`config.mk`:
```
export PLATFORM = ihp-sg13g2
export DESIGN_NAME = uart_tx_fifo
export DESIGN_NICKNAME = d
export VERILOG_FILES = /design/src/rtl/uart_pkg.sv /design/src/rtl/sync_fifo.sv /design/src/rtl/uart_tx_fifo.sv
export SDC_FILE = /design/constraint.sdc
export NUM_CORES = 1
export LEC_CHECK = 0
export ABC_AREA = 1
export BUFFER_PORTS_ARGS = -buffer_cell sg13g2_buf_4
export CORE_MARGIN = 25
export CORE_UTILIZATION = 40
export DETAILED_ROUTE_END_ITERATION = 16
export GPL_TIMING_DRIVEN = 1
export SLEW_MARGIN = 40
export SYNTH_ARGS = -nofsm -noshare
export SYNTH_HDL_FRONTEND = slang
export SYNTH_SLANG_ARGS = --single-unit
```
`constraint.sdc`:
```
create_clock -name clk -period 2.6 [get_ports clk]
set_clock_uncertainty 0.2 [all_clocks]
set_input_delay 0.13 -clock clk [delete_from_list [all_inputs] [get_ports clk]]
set_output_delay 0.13 -clock clk [all_outputs]
set_load 0.01 [all_outputs]
```
`src/rtl/uart_pkg.sv`:
```
// Shared UART definitions: parity selection codes and transmitter FSM
// encodings. The planned parametrised receiver uses the same package.
package uart_pkg;

   localparam logic [1:0] PAR_NONE = 2'b00;
   localparam logic [1:0] PAR_EVEN = 2'b01;
   localparam logic [1:0] PAR_ODD  = 2'b10;

   typedef enum logic [2:0] {
      ST_IDLE   = 3'd0,
      ST_START  = 3'd1,
      ST_DATA   = 3'd2,
      ST_PARITY = 3'd3,
      ST_STOP   = 3'd4
   } uart_state_t;

endpackage

```
`src/rtl/sync_fifo.sv`:
```
// Single-clock FIFO with registered read data. rd_data updates only on a pop
// and holds its value until the next pop, so the consumer can use it for as
// long as it needs the word.
module sync_fifo #(
   parameter int WIDTH = 8,
   parameter int DEPTH = 16
) (
   input  logic                     clk,
   input  logic                     rst,
   input  logic                     wr_en,
   input  logic [WIDTH-1:0]         wr_data,
   input  logic                     rd_en,
   output logic [WIDTH-1:0]         rd_data,
   output logic                     full,
   output logic                     empty,
   output logic [$clog2(DEPTH):0]   level
);

   localparam int AW = $clog2(DEPTH);

   logic [WIDTH-1:0] mem [DEPTH];
   logic [AW-1:0]    wr_ptr;
   logic [AW-1:0]    rd_ptr;
   logic [AW:0]      count;
   logic             do_wr;
   logic             do_rd;

   assign do_wr = wr_en && !full;
   assign do_rd = rd_en && !empty;
   assign full  = (count == (AW+1)'(DEPTH));
   assign empty = (count == '0);
   assign level = count;

   // Storage array write port.
   always_ff @(posedge clk) begin
      if (do_wr) begin
         mem[wr_ptr] <= wr_data;
      end
   end

   // Registered read port: the popped entry appears on rd_data after the edge.
   always_ff @(posedge clk) begin
      if (rst) begin
         rd_data <= '0;
      end else if (do_rd) begin
         rd_data <= mem[rd_ptr];
      end
   end

   // Pointer and occupancy bookkeeping.
   always_ff @(posedge clk) begin
      if (rst) begin
         wr_ptr <= '0;
         rd_ptr <= '0;
         count  <= '0;
      end else begin
         if (do_wr) begin
            wr_ptr <= wr_ptr + AW'(1);
         end
         if (do_rd) begin
            rd_ptr <= rd_ptr + AW'(1);
         end
         case ({do_wr, do_rd})
            2'b10:   count <= count + (AW+1)'(1);
            2'b01:   count <= count - (AW+1)'(1);
            default: count <= count;
         endcase
      end
   end

endmodule

```
`src/rtl/uart_tx_fifo.sv`:
```
// Buffered UART transmitter: stream words into a FIFO, serialise LSB-first.
//
// state     | meaning
// ----------+-----------------------------------------------------------
// ST_IDLE   | line high, waiting for a word in the FIFO
// ST_START  | start bit (low); popped word arrives on the FIFO read port
// ST_DATA   | DATA_W data bits, bit 0 first
// ST_PARITY | parity bit, only when even/odd parity was latched
// ST_STOP   | one or two stop bits; last clock pops the next word if any
module uart_tx_fifo
   import uart_pkg::*;
#(
   parameter int DATA_W     = 8,
   parameter int FIFO_DEPTH = 16,
   parameter int DIV_W      = 16
) (
   input  logic                            clk,
   input  logic                            rst,
   input  logic [DIV_W-1:0]                cfg_div,
   input  logic [1:0]                      cfg_parity,
   input  logic                            cfg_stop2,
   input  logic                            s_valid,
   output logic                            s_ready,
   input  logic [DATA_W-1:0]               s_data,
   output logic                            uart_tx,
   output logic                            tx_busy,
   output logic                            tx_done,
   output logic [$clog2(FIFO_DEPTH):0]     fifo_level
);

   localparam int BW = $clog2(DATA_W);
   localparam logic [BW-1:0] LAST_BIT = BW'(DATA_W - 1);

   uart_state_t       state, state_d;
   logic [DIV_W-1:0]  baud_cnt, baud_cnt_d;
   logic [BW-1:0]     bit_cnt, bit_cnt_d;
   logic              stop_idx, stop_idx_d;
   logic [DATA_W-1:0] shreg, shreg_d;
   logic              tx_q, tx_d;
   logic              done_q, done_d;
   logic              pop;
   logic              cfg_load;

   logic [DIV_W-1:0]  div_q;
   logic [1:0]        par_q;
   logic              stop2_q;

   logic              fifo_full;
   logic              fifo_empty;
   logic [DATA_W-1:0] fifo_rd_data;
   logic              par_en;
   logic              par_bit;

   // A divisor of 0 would give a 1-clock bit; clamp it to 1 (2 clocks/bit).
   function automatic logic [DIV_W-1:0] eff_div(input logic [DIV_W-1:0] d);
      return (d == '0) ? DIV_W'(1) : d;
   endfunction

   assign s_ready    = !rst && !fifo_full;
   assign uart_tx    = tx_q;
   assign tx_done    = done_q;
   assign tx_busy    = (state != ST_IDLE);

   // The FIFO read register holds the current frame's word until the next pop.
   assign par_en  = (par_q == PAR_EVEN) || (par_q == PAR_ODD);
   assign par_bit = (par_q == PAR_ODD) ? ~^fifo_rd_data : ^fifo_rd_data;

   sync_fifo #(
      .WIDTH (DATA_W),
      .DEPTH (FIFO_DEPTH)
   ) u_fifo (
      .clk     (clk),
      .rst     (rst),
      .wr_en   (s_valid && s_ready),
      .wr_data (s_data),
      .rd_en   (pop),
      .rd_data (fifo_rd_data),
      .full    (fifo_full),
      .empty   (fifo_empty),
      .level   (fifo_level)
   );

   // State, counters, registered line output and per-frame config latch.
   always_ff @(posedge clk) begin
      if (rst) begin
         state    <= ST_IDLE;
         baud_cnt <= '0;
         bit_cnt  <= '0;
         stop_idx <= 1'b0;
         shreg    <= '0;
         tx_q     <= 1'b1;
         done_q   <= 1'b0;
         div_q    <= DIV_W'(1);
         par_q    <= PAR_NONE;
         stop2_q  <= 1'b0;
      end else begin
         state    <= state_d;
         baud_cnt <= baud_cnt_d;
         bit_cnt  <= bit_cnt_d;
         stop_idx <= stop_idx_d;
         shreg    <= shreg_d;
         tx_q     <= tx_d;
         done_q   <= done_d;
         if (cfg_load) begin
            div_q   <= eff_div(cfg_div);
            par_q   <= cfg_parity;
            stop2_q <= cfg_stop2;
         end
      end
   end

   // Next-state logic; baud_cnt == 0 marks the last clock of each bit.
   always_comb begin
      state_d    = state;
      baud_cnt_d = baud_cnt;
      bit_cnt_d  = bit_cnt;
      stop_idx_d = stop_idx;
      shreg_d    = shreg;
      tx_d       = tx_q;
      done_d     = 1'b0;
      pop        = 1'b0;
      cfg_load   = 1'b0;

      case (state)
         ST_IDLE: begin
            tx_d = 1'b1;
            if (!fifo_empty) begin
               pop        = 1'b1;
               cfg_load   = 1'b1;
               state_d    = ST_START;
               baud_cnt_d = eff_div(cfg_div);
               tx_d       = 1'b0;
            end
         end

         ST_START: begin
            if (baud_cnt == '0) begin
               state_d    = ST_DATA;
               baud_cnt_d = div_q;
               bit_cnt_d  = '0;
               shreg_d    = fifo_rd_data;
               tx_d       = fifo_rd_data[0];
            end else begin
               baud_cnt_d = baud_cnt - DIV_W'(1);
            end
         end

         ST_DATA: begin
            if (baud_cnt == '0) begin
               baud_cnt_d = div_q;
               if (bit_cnt == LAST_BIT) begin
                  if (par_en) begin
                     state_d = ST_PARITY;
                     tx_d    = par_bit;
                  end else begin
                     state_d    = ST_STOP;
                     stop_idx_d = 1'b0;
                     tx_d       = 1'b1;
                  end
               end else begin
                  bit_cnt_d = bit_cnt + BW'(1);
                  shreg_d   = shreg >> 1;
                  tx_d      = shreg[1];
               end
            end else begin
               baud_cnt_d = baud_cnt - DIV_W'(1);
            end
         end

         ST_PARITY: begin
            if (baud_cnt == '0) begin
               state_d    = ST_STOP;
               baud_cnt_d = div_q;
               stop_idx_d = 1'b0;
               tx_d       = 1'b1;
            end else begin
               baud_cnt_d = baud_cnt - DIV_W'(1);
            end
         end

         ST_STOP: begin
            if (baud_cnt == '0) begin
               if (stop2_q && !stop_idx) begin
                  stop_idx_d = 1'b1;
                  baud_cnt_d = div_q;
               end else begin
                  done_d = 1'b1;
                  if (!fifo_empty) begin
                     pop        = 1'b1;
                     cfg_load   = 1'b1;
                     state_d    = ST_START;
                     baud_cnt_d = eff_div(cfg_div);
                     tx_d       = 1'b0;
                  end else begin
                     state_d = ST_IDLE;
                     tx_d    = 1'b1;
                  end
               end
            end else begin
               baud_cnt_d = baud_cnt - DIV_W'(1);
            end
         end

         default: begin
            state_d = ST_IDLE;
            tx_d    = 1'b1;
         end
      endcase
   end

endmodule

```
### Yosys cells after proc, flatten, opt, wreduce, memory -nomap -nowiden

Memories as Yosys holds them, arrays and structs flattened. A register that Yosys moved wholly into a read port is not among the register bits.
Index checks and enable logic that the tools add are counted.

* output and inout port bits: 9
* bits in registers: 65
* input bits: 30
* memory bits (writable): 128
* memories kept: 1
* logic and storage cells: 118

* reduce and logical (&&, ||, !) cells: 27
* add/subtract/negate cells: 6
* mux-type cells: 49
* bitwise gates (word level): 2
* equal/unequal tests: 20

Memories
* u_fifo.mem: words 16, bits a word 8, read ports 1, clocked after memory_dff 1, write ports 1, line sync_fifo.sv:21 `logic [WIDTH-1:0] mem [DEPTH];`

Operators by type and width (number)
* $mux W16: 5
* $pmux W16 S3: 1
* $mux W3: 11
* $logic_not A16 Y1: 2
* $mux W8: 3
* $mux W1: 22
* $ne A2 B2 Y1 const B: 10
* $pmux W8 S2: 1
* $sub A16 B1 Y16 const B: 1
* $pmux W3 S5: 1
* $reduce_and A7 Y1: 2
* $pmux W5 S2: 1
* $reduce_bool A3 Y1: 3
* $add A4 B1 Y4 const B: 2
* $reduce_xnor A8 Y1: 1
* $reduce_xor A8 Y1: 1
* $eq A3 B2 Y1 const B: 2
* $eq A3 B3 Y1 const B: 2
* $pmux W3 S2: 1
* $reduce_or A3 Y1: 2
* $add A5 B1 Y5 const B: 1
* $eq A5 B5 Y1 const B: 1
* $logic_and A1 B1 Y1: 5
* $logic_not A5 Y1: 1
* 15 further kinds: 22

### Depth between registers and ports, before layout

* depth after elaboration: 8
* gate-level depth with buffers: 19
* mapped depth without buffers: 18

### Hierarchy

Synthesis repeated with hierarchy kept, for this count alone.

* cell total of the unflattened synthesis: 1359
* area total of the unflattened synthesis: 19729.1 um^2

By module, submodules not included
* sync_fifo: sequential area each 7299.3 um^2, times used 1, cells each 784, area each 12776.7 um^2
* uart_tx_fifo: sequential area each 2498.4 um^2, times used 1, cells each 575, area each 6952.4 um^2

### Least setup slack after synthesis

No wires, ideal clock.

* path kind: flip-flop to flip-flop
* start point: register baud_cnt[0]
* end point: register u_fifo.count[4], in the netlist u_fifo.level[4]
* arrival: 2.008 ns
* path slack: 0.274 ns
* clock period less this slack: 2.326 ns
* cell stages (with the launch flop): 18
* setup time: 0.118 ns
* data required time: 2.282 ns
* cell sequence: dfrbpq_1 -> nor2_2 -> nand4_1 -> nor3_2 -> nand3_1 -> nor3_2 -> nand3_1 -> nor3_2 -> nand3_1 -> nand2_2 -> nand3_1 -> buf_4 -> xnor2_1 -> nor2b_1 -> nand2_1 -> nand2_1 -> nand2_1 -> nor2b_1

* cells in the longest elaborated chain, start to end: 6

RTL lines
* from (decl): line uart_tx_fifo.sv:35 `logic [DIV_W-1:0] baud_cnt, baud_cnt_d;`
* from (signal assigned): line uart_tx_fifo.sv:98 `baud_cnt <= baud_cnt_d;`
* $logic_not A16 Y1 (*): line uart_tx_fifo.sv:182 `if (baud_cnt == '0) begin`
* $mux W1 (*): line uart_tx_fifo.sv:182
* $pmux W1 S2 (*): line uart_tx_fifo.sv:124 `case (state)`
* $logic_and A1 B1 Y1 (*): line sync_fifo.sv:29 `assign do_rd = rd_en && !empty;`
* $eq A2 B1 Y1 or $eq A2 B2 Y1 (tied branches): line sync_fifo.sv:63 `case ({do_wr, do_rd})`
* $pmux W5 S2 or $reduce_bool A2 Y1 (tied branches)
* to (signal assigned): line sync_fifo.sv:64 `2'b10: count <= count + (AW+1)'(1);`
* to (signal assigned): line sync_fifo.sv:65 `2'b01: count <= count - (AW+1)'(1);`
* to (signal assigned): line sync_fifo.sv:66 `default: count <= count;`
* to (decl): line sync_fifo.sv:24 `logic [AW:0] count;`

Mark *: on every way between the ends. The rest lies on a longest branch, timed or not.
A chain may end at the register's enable or synchronous reset.

### Final worst setup path

Ends and elaborated chain as after synthesis.

==> flow_summary.yaml <==
sta:
  fin_tns_setup_ns: 0
  setup_viol: 0
  drv_fanout: 1
  drv_slew: 0
  max_freq_mhz: 420
  slew-limit-headroom_pct: 83.2
  hold_violations: 0
  fin_crit_ns: 2.38
  fin_crit_sh_pct: 91.7
  grt_setup_unrepaired: "true"
  tightest_slew_ns: 0.421
route:
  wl_metal3_mm: 17.7
  wl_mm: 39.0
  vias_per_cell: 5.80
  post-route-drc-count: 0
  drtPass1Iterations: 5
  drt_iter0_drc: 455
  wl_metal4_mm: 1.33
  routedWlPerCell_um: 23.9
  drtAntennaViolNets: 0
  drt-metal2-wl_mm: 19.9
  via_count: 9461
yosys:
  syn_avg_cell_area_um2: 14.9
  yosys-mux-area-fraction_pct: 0
  yosys.area_share.simple_pct: 21.4
  yosysTopAreaCellShare_pct: 52.4
  synth_cell_types: 27
  synthTopCellsByArea: "dfrbpq_1 52%, o21ai_1 11%, nand2_1 9.1%, a21oi_1 5.0%, nand3_1 3.5%"
  netlist_area_um2: 18700
  yosysSeqAreaShare_pct: 52.4
  synth_comb_area_leader: "simple AND/OR/NAND/NOR gates"
  synth_xor_area_share_pct: 1.09
  syn_inst: 1251
  ys.flop_type: "dfrbpq_1"
  synth_compound_area_share_pct: 19.5
  yosysTopAreaCell: "dfrbpq_1"
  ys_warn_count: 1
  ys_ff_latch: 200
cts:
  post_cts_resized: 0
  cts_buffers: 49
  cts_num_sinks: 200
  clk_pin_slew_ns: 0.03
  htreeDepth: 5
  clk_latency_ns: 0.38
  root_buffer: "buf_8"
  cts_tree: "built"
  clock_path_buffers: 3
place:
  dp.cells: 1538
  place.gp.congestion: 0.470
  dp_hpwl_mm: 29.0
  place_area_um2: 21000
  portBuffers: 38
floorplan:
  die-height_um: 266
  n_tap_cell: 0
  dieArea_um2: 70800
  start_util_pct: 40.9
  die_w_um: 266
  pin_count: 39
  rows: 56
  coreArea_um2: 45600
layout:
  final_core_util_pct: 50.7
  finalInstanceArea_um2: 23100
  drive_above_1_share_pct: 6.68
  syn_to_final_growth_pct: 23.8
  final_cell_mix: "233 x nand2_1, 220 x o21ai_1, 200 x dfrbpq_1, 200 x tiehi, 130 x buf_1"
  layout.nets: 1656
  instances_no_fill: 1632
  diodes: 0
  layout_commonest_cell: "nand2_1"
critical_path:
  cp.required_ns: 2.66
  worst_ep_arrival_time_ns: 2.44
  criticalPathCategory: "reg -> reg"
  crit_chain: "nor2_2, nand4_1, nor3_2, nand3_1, nor3_2, nand3_1, nor3_2, nand3_1, nand2_2, nand3_1, buf_4, buf_1, nor2_2, a21oi_2, nor2b_1, nand2_1, nand2_1, nand2_1, nor2b_1"
  slowest_stage: "dfrbpq_1"
  critPathMaxStageDelay_ns: 0.19
  endpoint_kind: "flip-flop"
  cp.depth: 19
  critical_path.top_delay_family: "simple AND/OR/NAND/NOR gates"
  crit_top_cell: "nand3_1"
  worstRegToRegCells: 19
  cp_num_buf_inv: 2
  crit_fanout: 6
  worst_setup_path_start_kind: "flip-flop"
power:
  pwr-share-comb_pct: 25.5
  p_per_area_nw_per_um2: 458
  p_seq_share_pct: 48.0
  p_leak_nw: 1520
  irDropWorstVdd_uv: 17500
  p_sw_mw: 2.89
  pwr-share-clk_pct: 26.5
  power_mw: 10.6
  switching_share_pct: 27.3
  p_int_mw: 7.70
run_status:
  outcome: "finished, violations left"
  violations: "fanout limit"
min_path:
  min_path_type: "reg -> reg"
  hold_depth: 2
grt:
  grt_usage_pct: 7.33
  grt.overflow.total: 0
  grt_max_degree: 17
  grt_pass1_vias: 9570
  grt_first_pass_wirelength_mm: 61.4
  antenna_found_initial: 0
run:
  cap_violations: 0
-- final timing paths --
kind	from	slack (ns)	end
setup / recovery	baud_cnt[0]$_SDFFE_PP0P_	0.22	u_fifo.level[4]$_SDFFE_PP0P_
setup reg to reg	baud_cnt[0]$_SDFFE_PP0P_	0.22	u_fifo.level[4]$_SDFFE_PP0P_
hold / removal	u_fifo.mem[9][4]$_DFFE_PP_	0.09	u_fifo.mem[9][4]$_DFFE_PP_
hold reg to reg	u_fifo.mem[9][4]$_DFFE_PP_	0.09	u_fifo.mem[9][4]$_DFFE_PP_
-- layout make-up --
class / instances / area [um2]
fill: 2680 / 22500
sequential: 200 / 9800
multi-input combinational: 888 / 7830
timing repair buffer: 203 / 2040
clock buffer: 49 / 1500
tie: 200 / 1450
inverter: 84 / 464
clock inverter: 8 / 43.5
-- Yosys cell counts (4+ instances only) --
library cell and n:
buf_2 4, nor2_2 5, xnor2_1 9, o21ai_1 220, nand2b_1 66, xor2_1 5, nor2_1 72, nor4_1 4
nand3_1 73, a221oi_1 22, nor2b_1 4, a22oi_1 20, inv_1 80, a21o_1 12, a21oi_1 103, nand2_1 233
dfrbpq_1 200, and2_1 12, buf_1 73, nor3_1 19, inv_2 4
-- registers in the layout, indices dropped and copies added (netlist names), 2 cells and up --
register and count:
baud_cnt 16, state 3, u_fifo.level 5, u_fifo.rd_data 8, par_q 2, shreg 7
div_q 16, u_fifo.mem 128, u_fifo.rd_ptr 4, bit_cnt 3, u_fifo.wr_ptr 4
-- worst reg2reg max path: cells and delay by family (launching register included) --
| kind | cells | stage delay [ns] |
|---|---|---|
| and+or+nand+nor | 16 | 1.63 |
| AOI/OAI and AO/OA | 1 | 0.06 |
| buffers and inverters | 2 | 0.21 |
| DFF | 1 | 0.19 |
-- metal layers --
layer	track usage [%]	up-vias	share of wire, %
Metal1	-	4928	-
Metal2	17.4	4309	51
Metal3	12.3	222	46
Metal4	0.148	2	3.4
Metal5	0	-	0.062
-- per-stage QoR --
stage	setup WS (ns)	hold WS, ns
floorplan	0.274	0.0295
global placement	0.219	0.0749
detailed placement	0.160	0.0797
CTS	0.145	0.0803
global route	-0.0529	0.0906
finish	0.217	0.0859
-- power by group through the flow --
stage | combinational (mW) | clock (mW) | sequential, mW
final | 2.70 | 2.81 | 5.08
after global routing | 3.03 | 2.96 | 5.12
after CTS | 2.66 | 2.84 | 5.08
after detailed placement | 2.61 | 0 | 5.12
after global placement | 2.57 | 0 | 5.11
after floorplan | 1.86 | 0 | 5.04
-- what timing repair did --
item,in CTS,in global routing
endpoints found under the hold margin,92,0
setup buffers,0,8
hold buffers,29,0
setup endpoints to repair,0,7
-- cell families after synthesis --
logic type                after synthesis
DFF                                   200
and+or+nand+nor                       496
xor gates and xnor gates               14
buffers and inverters                 162
AOI/OAI and AO/OA                     378
other                                   1
Power figures use the tool's default switching activity.
